**src/rtl/mem_access_ctrl.sv**
```systemverilog
// Single-request bus initiator for the 13-bit ROM/RAM map.
// Runs one access at a time: address setup, a strobe stretched by wait states, then a one-cycle acknowledge.
module mem_access_ctrl #(
  parameter int ADDR_W   = 13,
  parameter int DATA_W   = 8,
  parameter int ROM_WAIT = 1,
  parameter int RAM_WAIT = 0
) (
  input  logic              clk,
  input  logic              rst_n,
  input  logic              req,
  input  logic              we,
  input  logic [ADDR_W-1:0] req_addr,
  input  logic [DATA_W-1:0] wdata,
  output logic              ack,
  output logic              err,
  output logic [DATA_W-1:0] rdata,
  output logic              busy,
  output logic [ADDR_W-1:0] addr,
  output logic              rd,
  output logic              wr,
  output logic [DATA_W-1:0] data_out,
  output logic              data_oe,
  input  logic [DATA_W-1:0] data_in,
  input  logic              rom_sel,
  input  logic              ram_sel
);

  localparam logic [1:0] ST_IDLE   = 2'd0;
  localparam logic [1:0] ST_SETUP  = 2'd1;
  localparam logic [1:0] ST_STROBE = 2'd2;
  localparam logic [1:0] ST_DONE   = 2'd3;

  localparam logic [3:0] ROM_WAIT_C = 4'(ROM_WAIT);
  localparam logic [3:0] RAM_WAIT_C = 4'(RAM_WAIT);

  logic [1:0]        state_q, state_d;
  logic [3:0]        cnt_q, cnt_d;
  logic              we_q, we_d;
  logic              ack_q, ack_d;
  logic              err_q, err_d;
  logic              busy_q, busy_d;
  logic              rd_q, rd_d;
  logic              wr_q, wr_d;
  logic              oe_q, oe_d;
  logic [ADDR_W-1:0] addr_q, addr_d;
  logic [DATA_W-1:0] dout_q, dout_d;
  logic [DATA_W-1:0] rdata_q, rdata_d;
  logic              reject_s;

  // Writes to ROM, unmapped addresses and conflicting selects are all refused.
  function automatic logic access_reject(input logic is_write, input logic rom, input logic ram);
    return (rom & ram) | (~rom & ~ram) | (is_write & rom);
  endfunction

  assign reject_s = access_reject(we_q, rom_sel, ram_sel);

  // Next-state and output-register logic for the access sequencer.
  always_comb begin
    state_d = state_q;
    cnt_d   = cnt_q;
    we_d    = we_q;
    ack_d   = 1'b0;
    err_d   = 1'b0;
    busy_d  = busy_q;
    rd_d    = rd_q;
    wr_d    = wr_q;
    oe_d    = oe_q;
    addr_d  = addr_q;
    dout_d  = dout_q;
    rdata_d = rdata_q;
    case (state_q)
      ST_IDLE: begin
        if (req) begin
          state_d = ST_SETUP;
          we_d    = we;
          addr_d  = req_addr;
          dout_d  = wdata;
          busy_d  = 1'b1;
          oe_d    = we;
        end else begin
          state_d = ST_IDLE;
        end
      end
      ST_SETUP: begin
        if (reject_s) begin
          state_d = ST_DONE;
          ack_d   = 1'b1;
          err_d   = 1'b1;
        end else begin
          state_d = ST_STROBE;
          cnt_d   = rom_sel ? ROM_WAIT_C : RAM_WAIT_C;
          rd_d    = ~we_q;
          wr_d    = we_q;
        end
      end
      ST_STROBE: begin
        if (cnt_q == 4'd0) begin
          state_d = ST_DONE;
          ack_d   = 1'b1;
          rd_d    = 1'b0;
          wr_d    = 1'b0;
          if (!we_q) begin
            rdata_d = data_in;
          end else begin
            rdata_d = rdata_q;
          end
        end else begin
          cnt_d = cnt_q - 4'd1;
        end
      end
      ST_DONE: begin
        // data_oe stays up through this cycle to hold write data past wr.
        state_d = ST_IDLE;
        busy_d  = 1'b0;
        oe_d    = 1'b0;
      end
      default: begin
        state_d = ST_IDLE;
        busy_d  = 1'b0;
        rd_d    = 1'b0;
        wr_d    = 1'b0;
        oe_d    = 1'b0;
      end
    endcase
  end

  // State and registered bus outputs; reset abandons any access in flight.
  always_ff @(posedge clk or negedge rst_n) begin
    if (!rst_n) begin
      state_q <= ST_IDLE;
      cnt_q   <= 4'd0;
      we_q    <= 1'b0;
      ack_q   <= 1'b0;
      err_q   <= 1'b0;
      busy_q  <= 1'b0;
      rd_q    <= 1'b0;
      wr_q    <= 1'b0;
      oe_q    <= 1'b0;
      addr_q  <= '0;
      dout_q  <= '0;
      rdata_q <= '0;
    end else begin
      state_q <= state_d;
      cnt_q   <= cnt_d;
      we_q    <= we_d;
      ack_q   <= ack_d;
      err_q   <= err_d;
      busy_q  <= busy_d;
      rd_q    <= rd_d;
      wr_q    <= wr_d;
      oe_q    <= oe_d;
      addr_q  <= addr_d;
      dout_q  <= dout_d;
      rdata_q <= rdata_d;
    end
  end

  assign ack      = ack_q;
  assign err      = err_q;
  assign rdata    = rdata_q;
  assign busy     = busy_q;
  assign addr     = addr_q;
  assign rd       = rd_q;
  assign wr       = wr_q;
  assign data_out = dout_q;
  assign data_oe  = oe_q;

endmodule

```
**config.mk**
```make
export PLATFORM = ihp-sg13g2
export DESIGN_NAME = mem_access_ctrl
export DESIGN_NICKNAME = d
export VERILOG_FILES = /design/src/rtl/mem_access_ctrl.sv
export SDC_FILE = /design/constraint.sdc
export NUM_CORES = 1
export LEC_CHECK = 0
export CORE_ASPECT_RATIO = 1.4
export CORE_MARGIN = 20
export CORE_UTILIZATION = 60
export CTS_CLUSTER_SIZE = 4
export DETAILED_ROUTE_END_ITERATION = 6
export DONT_BUFFER_PORTS = 1
export GPL_TIMING_DRIVEN = 0
export HOLD_SLACK_MARGIN = 0.03
export MAX_ROUTING_LAYER = Metal4
export PLACE_DENSITY = 0.8
export SLEW_MARGIN = 15
export SYNTH_ARGS = -nofsm -noshare
export SYNTH_HDL_FRONTEND = slang
export SYNTH_SLANG_ARGS = --single-unit
```
**constraint.sdc**
```tcl
create_clock -name clk -period 1.5 [get_ports clk]
set_input_delay 0.3 -clock clk [delete_from_list [all_inputs] [get_ports clk]]
set_output_delay 0.3 -clock clk [all_outputs]
set_load 0.005 [all_outputs]
```
# After elaboration in Yosys (flattened, before gate mapping)
# Index checks and enable logic that the tools add are counted.
# op_classes
bitwise	8
reduce_logical	9
eq_ne	7
addsub	1
mux	21
# op_table
op	count
1-bit two-way mux	11
1-bit case mux with 2 select lines	5
3-bit AND reduction	3
4-bit two-way mux	2
2-bit != test (second input constant)	4
2-bit case mux with 4 select lines	1
4-bit case mux with 2 select lines	1
2-bit == test (second input constant)	2
4-bit zero test	1
2-bit AND reduction	2
2-bit nonzero test	2
4-bit by 1-bit subtractor with 4-bit output (second input constant)	1
1-bit bitwise AND	3
1-bit NOT	3
2-bit by 1-bit == test with 1-bit output (second input constant)	1
2-bit zero test	1
2-bit two-way mux	1
1-bit OR	2
# totals
wordCells	58
reg_bits	42
in_bits	35

# Longest topological paths before layout
# Gate-level depths: netlist of the first run.
# logic_depth
ltp_word	6
mapped_depth	6
mapped_depth_nobuf	4

# Least setup slack after synthesis of the first run
# OpenSTA, ideal clock, no wires.
# synth_timing
kind	input to register
startpoint	input port rom_sel
endpoint	register cnt_q[0]
arrival_ns	0.838
cell_stages	4
setup_slack_ns	0.539
required_time_ns	1.377
cell_sequence	nor2b_1 -> a21o_1 -> a21o_1 -> mux2_2
# synth_via
elab_chain_cells	6
word_cells_on_any_way	11
cone_classes	eq/ne: 1; mux: 3; bitwise: 6; reduce/logical: 1
# synth_lines
item	line_no	rtl
from (decl)	25	input logic rom_sel,
1-bit NOT	53	return (rom & ram) | (~rom & ~ram) | (is_write & rom);
1-bit bitwise AND	53	
1-bit OR (2 in a row)	53	
2-bit != test (no source line)	--	
3-bit AND reduction (no source line)	--	
to (signal assigned)	145	cnt_q <= cnt_d;
to (decl)	38	logic [3:0] cnt_q, cnt_d;
# Several ways; a longest one is shown, not always the timed one. The select of a mux whose other input is x is not followed.
# A chain may end at the register's enable or synchronous reset.

# Final worst setup path of the first run
# layout_timing
startpoint	register state_q[1]
endpoint	register dout_q[6] (netlist: data_out[6])
# layout_via
elab_chain_cells	2
# layout_lines
item	line_no	rtl
from (decl)	37	logic [1:0] state_q, state_d;
from (signal assigned)	144	state_q <= state_d;
2-bit zero test	72	case (state_q)
2-bit AND reduction (no source line)	--	
to (signal assigned)	154	dout_q <= dout_d;
to (decl)	47	logic [DATA_W-1:0] dout_q, dout_d;
# No other way between the ends.

==> flow_summary.yaml, run 1 <==
outcome:
  status: "complete, no violations"
power:
  switchingPower_w: 0.000848
  sw_frac_of_total: 0.222
  p_comb_frac: 0.219
  p_leak_nw: 129
  p_clk_frac: 0.126
  p_int_w: 0.00297
  powerDensity_nw_per_um2: 1110
  seq_power_share: 0.656
  irDropWorstVdd_uv: 7200
global_routing:
  grt_pass1_wl_um: 8480
  antenna_found_initial: 0
  first_global_vias: 1094
  grt_use_total: 0.0894
  overflow: 0
  grt_max_degree: 43
route:
  drt-pass1-iter-count: 4
  routed_wl_um: 5730
  via_count: 1106
  drtIter0Drc: 64
  drc: 0
  post_drt_wl_per_cell_um: 37.2
  vias_per_cell: 7.18
  ant_nets: 0
synth:
  yosys_warnings: 1
  synth_area_per_cell_um2: 24.0
  syn_area_um2: 3240
  syn_inst: 135
  synthDistinctLibCells: 21
  yosysSeqAreaShare: 0.636
  syn-num-nets: 170
  synth_seq_cells: 42
setup_path:
  rr_worst_depth: 7
  r2r_start: "state_q[1]"
  crit_slowest_cell: "mux2_1"
  worst_ep_arrival_time_ns: 1.51
  regToRegSetupSlack_ns: 0.1
  worstSetupStartpointType: "flop"
  max_stage_delay_ns: 0.22
  timing.rr.end: "data_out[6]"
  critPathRequiredTime_ns: 1.60
  crit_fanout: 8
  crit_chain: "buf_8 -> buf_1 -> nand2b_1 -> nor2_2 -> buf_8 -> buf_1 -> mux2_1"
  path_class: "reg -> reg"
  endpoint_kind: "flop"
die:
  die-width_um: 102
  row_count: 22
  core_um2: 5110
  start_util: 0.634
  dieArea_um2: 13000
  nWellTaps: 0
  io_pins: 70
  die_h_um: 127
sta:
  finalHoldViolations: 0
  max_slew_margin: 0.910
  tightest_slew_ns: 0.225
  fin_skew_ns: 0.00658
  hold_slack_ns: 0.179
  layout_min_cycle_time_ns: 1.40
  setup_ws_ns: 0.0972
  setup_viol: 0
  setup_tns_ns: 0
  drv_fanout: 0
  timing.fmax_mhz: 713
  drv_slew: 0
  rsz0062_at_grt: "no"
  period_share: 0.935
clock_network:
  clkLatencyLatePin_ns: 0.22
  cts_tree: "built"
  numCtsBuffers: 9
  cts_sinks: 42
  hold_buffers: 0
  cts_setup_buffers: 0
  cts_buffer_depth: 2
  cts_max_level: 3
  root_buffer: "buf_4"
  clk_pin_slew_ns: 0.04
  cts_resized: 0
cells_and_area:
  antenna_cells: 0
  multi_input_area_um2: 1050
  drive_gt1_frac: 0.130
  final_nets: 185
  seq_area_um2: 2060
  area_growth_pct: 5.94
  nFillCells: 220
placed_design:
  dp_hpwl_um: 4530
  dpl_worst_slack_ns: 0.124
  gp_congestion: 0.749
  numPortBuffers: 0
min_path:
  hold_class: "in -> async"
job:
  maxCapViolCount: 0
[flip-flops by register name, indices dropped and copies added (netlist names), 2 cells and up]
signal and flops:
rdata 8, cnt_q 4, data_out 8, addr 13
state_q 2
[routing by layer]
layer   vias to the layer above  routed length [µm]  track usage  part of all wire
Metal1                      541                   -            -                 -
Metal2                      542                3230        0.172              0.56
Metal3                       23                2460       0.0942              0.43
Metal4                        0                  39            0            0.0068
Metal5                        -                   0            -                 0
[placed cells by master (no fill, tap or decap)]
| cell | Yosys | layout |
|---|---|---|
| a21o_1 | 4 | 4 |
| a21oi_1 | 3 | 3 |
| a22oi_1 | 3 | 3 |
| and2_1 | 2 | 2 |
| buf_1 | 0 | 4 |
| buf_4 | 0 | 9 |
| buf_8 | 4 | 4 |
| dfrbpq_1 | 42 | 42 |
| inv_1 | 7 | 13 |
| mux2_1 | 29 | 29 |
| mux2_2 | 1 | 1 |
| nand2_1 | 5 | 5 |
| nand2_2 | 1 | 1 |
| nand2b_1 | 4 | 4 |
| nand3_1 | 5 | 5 |
| nand4_1 | 2 | 2 |
| nor2_1 | 5 | 5 |
| nor2_2 | 3 | 3 |
| nor2b_1 | 3 | 3 |
| nor2b_2 | 1 | 1 |
| nor3_1 | 2 | 2 |
| nor4_2 | 1 | 1 |
| o21ai_1 | 8 | 8 |
[stage by stage]
step	area (µm²)	util	total power, W	cells
6_report	3430	0.671	0.00382	154
5_1_grt	3430	0.671	0.00398	154
4_1_cts	3430	0.671	0.00384	154
3_5_place_dp	3270	0.639	0.00336	139
3_3_place_gp	3240	0.634	0.00330	135
2_1_floorplan	3240	-	0.00312	135
[kinds of logic after synthesis]
group	synth area share
compound gates	0.0566
mux	0.169
simple gates	0.0981
flops	0.636
buf+inv	0.0409
[worst max path at each step]
stage | startpoint | endpoint | slack [ns] | cells after the start
finish | state_q[1] | data_out[6] | 0.1 | 7
CTS | state_q[1] | data_out[6] | 0.11 | 7
detailed placement | state_q[1] | data_out[6] | 0.12 | 7
global route | state_q[1] | addr[5] | 0.002 | 7
global placement | cnt_q[0] | rdata[4] | 0.47 | 4
floorplan | rom_sel | cnt_q[0] | 0.54 | 4
[layout make-up]
type / instances / share of cell area
buffer: 4 / 0.0275
clock buffer: 9 / 0.0381
clock inverter: 6 / 0.00952
inverter: 7 / 0.0111
multi-input combinational: 82 / 0.305
sequential: 42 / 0.600
timing repair buffer: 4 / 0.00847
[worst max-delay path: cells and delay by family, from the launching register on]
family / cells / cell delay (ns)
AND/OR/NAND/NOR: 2 / 0.34
buffers and inverters: 4 / 0.55
multiplexers: 1 / 0.22
flip-flops: 1 / 0.19
[cells in the mapped netlist]
master,instances,share of area
a21o_1,4,0.016
nand2_1,5,0.011
dfrbpq_1,42,0.64
inv_1,7,0.012
nor2b_1,3,0.0084
a21oi_1,3,0.0084
nand2_2,1,0.0034
mux2_1,29,0.16
nor4_2,1,0.0067
nand4_1,2,0.0067
nor3_1,2,0.0056
a22oi_1,3,0.010
buf_8,4,0.029
nor2_2,3,0.010
nor2_1,5,0.011
mux2_2,1,0.0062
o21ai_1,8,0.022
nand2b_1,4,0.011
nand3_1,5,0.014
and2_1,2,0.0056
nor2b_2,1,0.0039
[power groups by stage]
stage	Sequential (W)	Clock (W)	Combinational, W
after CTS	0.00252	0.000486	0.000833
after global routing	0.00255	0.000528	0.000902
final	0.00250	0.000479	0.000834
after floorplan	0.00241	0	0.000705
after global placement	0.00253	0	0.000779
after detailed placement	0.00254	0	0.000821
Power figures use the tool's default switching activity.
==> run 2, diff against run 1 <==
Settings changed: CORE_UTILIZATION 60 to 45, PLACE_DENSITY 0.8 to unset.
==> flow_summary.yaml, run 2 (synthesized netlist as in run 1, its figures left out) <==
placed_design:
  dpl_cell_area_um2: 3260
  numPortBuffers: 0
  dp_hpwl_um: 4510
  dpl_worst_slack_ns: 0.127
  gp_congestion: 0.710
sta:
  tightest_slew_ns: 0.233
  finalHoldViolations: 0
  max_slew_margin: 0.907
  setup_ws_ns: 0.110
  drv_slew: 0
  layout_min_cycle_time_ns: 1.39
  timing.fmax_mhz: 719
  rsz0062_at_grt: "no"
  setup_tns_ns: 0
  period_share: 0.927
  fin_skew_ns: 0.00473
  setup_viol: 0
  drv_fanout: 0
clock_network:
  clkLatencyLatePin_ns: 0.23
  cts_max_level: 3
  cts_resized: 0
  cts_setup_buffers: 0
  cts_buffer_depth: 2
  cts_sinks: 42
  clk_pin_slew_ns: 0.05
  hold_buffers: 0
  root_buffer: "buf_4"
  cts_tree: "built"
  numCtsBuffers: 9
route:
  ant_nets: 0
  via_count: 1029
  vias_per_cell: 6.68
  routed_wl_um: 5900
  post_drt_wl_per_cell_um: 38.3
  drc: 0
  drtIter0Drc: 83
  drt-pass1-iter-count: 4
cells_and_area:
  area_growth_pct: 5.94
  final_common_cell: "dfrbpq_1"
  final_nets: 185
  largest_reg_flops: 13
  design_area_um2: 3430
  final_cell_mix: "dfrbpq_1, mux2_1, inv_1"
  drive_gt1_frac: 0.130
  antenna_cells: 0
  final_core_util: 0.507
setup_path:
  worst_ep_arrival_time_ns: 1.50
  critPathRequiredTime_ns: 1.61
  crit_fanout: 8
  endpoint_kind: "flop"
  worstSetupStartpointType: "flop"
  path_class: "reg -> reg"
power:
  irDropWorstVdd_uv: 4850
  power_w: 0.00383
  switchingPower_w: 0.000864
  p_int_w: 0.00297
  p_comb_frac: 0.218
  powerDensity_nw_per_um2: 1120
  p_clk_frac: 0.129
  seq_power_share: 0.653
  sw_frac_of_total: 0.226
  p_leak_nw: 230
global_routing:
  grt_use_total: 0.0734
  overflow: 0
  first_global_vias: 1114
  grt_max_degree: 43
  grt_pass1_wl_um: 8420
  antenna_found_initial: 0
die:
  core_um2: 6760
  die_h_um: 140
  row_count: 25
  nWellTaps: 0
  start_util: 0.479
  die-width_um: 112
  io_pins: 70
  dieArea_um2: 15700
outcome:
  status: "complete, no violations"
min_path:
  hold_class: "in -> async"
job:
  maxCapViolCount: 0
[run 2: per-stage QoR]
stage	std cells	hold WS [ns]
after floorplan	135	0.268
after detailed placement	138	0.284
final	154	0.166
after CTS	153	0.160
after global routing	154	0.153
after global placement	135	0.281
[run 2: path summary, 6_finish.rpt]
kind                             from  slack, ns  cells after the start       end
max                        state_q[1]       0.11                      7   addr[1]
min                             rst_n       0.17                      0  cnt_q[0]
max reg2reg                state_q[1]       0.11                      7   addr[1]
min reg2reg                  cnt_q[3]       0.30                      2  cnt_q[3]
max in group asynchronous       rst_n       1.29                      0      busy
min in group clk                   we       0.17                      2      we_q
[run 2: power by group through the flow]
stage          registers (W)  clock network, W  logic [W]
4_1_cts              0.00252          0.000504   0.000838
5_1_grt              0.00255          0.000545   0.000909
3_3_place_gp         0.00253                 0   0.000782
6_report             0.00250          0.000493   0.000835
3_5_place_dp         0.00254                 0   0.000826
2_1_floorplan        0.00241                 0   0.000705
[run 2: worst max-delay path: stages (launching register included)]
cell,delay [ns]
dfrbpq_1,0.19
buf_8,0.07
buf_1,0.13
nand2b_1,0.16
nor2_2,0.18
buf_8,0.13
buf_1,0.20
mux2_1,0.22
[run 2: routing by layer]
layer | wire length [µm] | vias up | track usage
Metal1 | - | 534 | -
Metal5 | 0 | - | -
Metal2 | 3370 | 487 | 0.143
Metal3 | 2520 | 8 | 0.0760
Metal4 | 8 | 0 | 0
[run 2: final cells by class]
cell class / count / area [µm²]
repair buffers: 4 / 29.0
multi-input cells: 82 / 1050
flip-flops and latches: 42 / 2060
fillers: 355 / 3330
inverters: 7 / 38.1
clock inverters: 6 / 32.7
clock buffers: 9 / 131
plain buffers: 4 / 94.3
==> run 3, diff against run 2 <==
Settings changed: ABC_CLOCK_PERIOD_IN_PS set to 1400.
Clock period 1.5 ns to 1.4 ns, I/O delays scaled along.
==> flow_summary.yaml, run 3 (synthesized netlist as in run 1, its figures left out) <==
setup_path:
  endpoint_kind: "flop"
  path_depth: 8
  regToRegSetupSlack_ns: 0.10
  crit_slowest_cell: "dfrbpq_1"
  crit_fanout: 8
  cp-startpoint: "state_q[1]"
  r2r_start: "state_q[1]"
  path_buf_inv: 5
  worstSetupStartpointType: "flop"
  max_stage_delay_ns: 0.19
  rr_worst_depth: 8
  worst_ep_arrival_time_ns: 1.40
  timing.rr.end: "addr[1]"
  critPathRequiredTime_ns: 1.51
  crit_chain: "buf_8 -> buf_1 -> nand2b_1 -> nor2_2 -> buf_2 -> buf_8 -> buf_2 -> mux2_1"
  crit_family: "buffers and inverters"
  path_class: "reg -> reg"
  crit_end: "addr[1]"
sta:
  finalHoldViolations: 0
  drv_slew: 0
  fin_skew_ns: 0.00358
  max_slew_margin: 0.907
  setup_tns_ns: 0
  drv_fanout: 0
  timing.fmax_mhz: 770
  period_share: 0.927
  setup_viol: 0
  tightest_slew_ns: 0.233
  rsz0062_at_grt: "no"
  layout_min_cycle_time_ns: 1.30
power:
  power_w: 0.00411
  irDropWorstVdd_uv: 5200
  p_leak_nw: 229
  powerDensity_nw_per_um2: 1190
cells_and_area:
  drive_gt1_frac: 0.140
  area_growth_pct: 6.73
  final_cell_mix: "dfrbpq_1, mux2_1, inv_1"
  final_common_cell: "dfrbpq_1"
  largest_reg_flops: 13
  final_nets: 188
  nFillCells: 355
  antenna_cells: 0
route:
  drc: 0
  ant_nets: 0
  vias_per_cell: 6.71
  via_count: 1053
  drtIter0Drc: 72
  dr_wl_metal3_um: 2500
  post_drt_wl_per_cell_um: 37.7
  drt-pass1-iter-count: 4
  routed_wl_um: 5920
  wl_metal4_um: 65
  wl_metal2_um: 3350
global_routing:
  grt_pass1_wl_um: 8420
  antenna_found_initial: 0
  first_global_vias: 1114
  grt_max_degree: 43
  overflow: 0
  grt_use_total: 0.0734
die:
  dieArea_um2: 15700
  die_h_um: 140
  start_util: 0.479
  row_count: 25
  nWellTaps: 0
  io_pins: 70
  core_um2: 6760
  die-width_um: 112
clock_network:
  root_buffer: "buf_4"
  clk_pin_slew_ns: 0.04
  cts_max_level: 3
  numCtsBuffers: 9
  clkLatencyLatePin_ns: 0.23
  cts_sinks: 42
  hold_buffers: 0
  cts_tree: "built"
  cts_buffer_depth: 2
placed_design:
  dp_hpwl_um: 4510
  numPortBuffers: 0
  gp_congestion: 0.710
job:
  maxCapViolCount: 0
min_path:
  hold_class: "in -> async"
outcome:
  status: "complete, no violations"
[run 3: cell count changes in the layout (fill, tap and decap cells not counted)]
cell / before / now
buf_1: 4 / 5
buf_2: 0 / 2
[run 3: routing by layer]
metal   vias up  part of all wire  GRT usage
Metal5        -                 0          -
Metal4        0             0.011          0
Metal3       16              0.42     0.0760
Metal2      498              0.57      0.143
Metal1      539                 -          -
[run 3: through the flow]
stage	hold WS (ns)	util	cell area (µm²)	instances	worst slack (ns)
2_1_floorplan	0.268	-	3240	135	0.441
3_3_place_gp	0.281	0.479	3240	135	0.359
3_5_place_dp	0.284	0.482	3260	138	0.0270
4_1_cts	0.140	0.506	3420	153	0.0176
5_1_grt	0.133	0.511	3450	157	0.0250
6_report	0.147	0.511	3450	157	0.102
[run 3: area by class of cell]
cell class              instances  area [µm²]  area share
flip-flops and latches         42        2060       0.596
multi-input cells              82        1050       0.303
clock buffers                   9         131      0.0378
plain buffers                   4        94.3      0.0273
repair buffers                  7        54.4      0.0158
inverters                       7        38.1      0.0110
clock inverters                 6        32.7     0.00945
[run 3: timing repair]
action | 4_1_cts | 5_1_grt
setup buffers | 0 | 3
endpoints found under the setup margin | 0 | 15
hold endpoints to repair | 0 | 0
resized for setup | 0 | 1
[run 3: worst min-delay path by stage]
stage	startpoint	to	slack [ns]	cells past startpoint
final	rst_n	cnt_q[1]	0.15	0
after global routing	rst_n	cnt_q[1]	0.13	0
after CTS	we	we_q	0.14	2
after detailed placement	cnt_q[3]	cnt_q[3]	0.28	2
after global placement	cnt_q[3]	cnt_q[3]	0.28	2
after floorplan	cnt_q[3]	cnt_q[3]	0.27	2
[run 3: where the power goes]
group	total (W)	switching (W)	internal [W]
clock	0.000524	0.000275	0.000249
combinational	0.000907	0.000359	0.000547
sequential	0.00268	0.000288	0.00239
total	0.00411	0.000922	0.00319
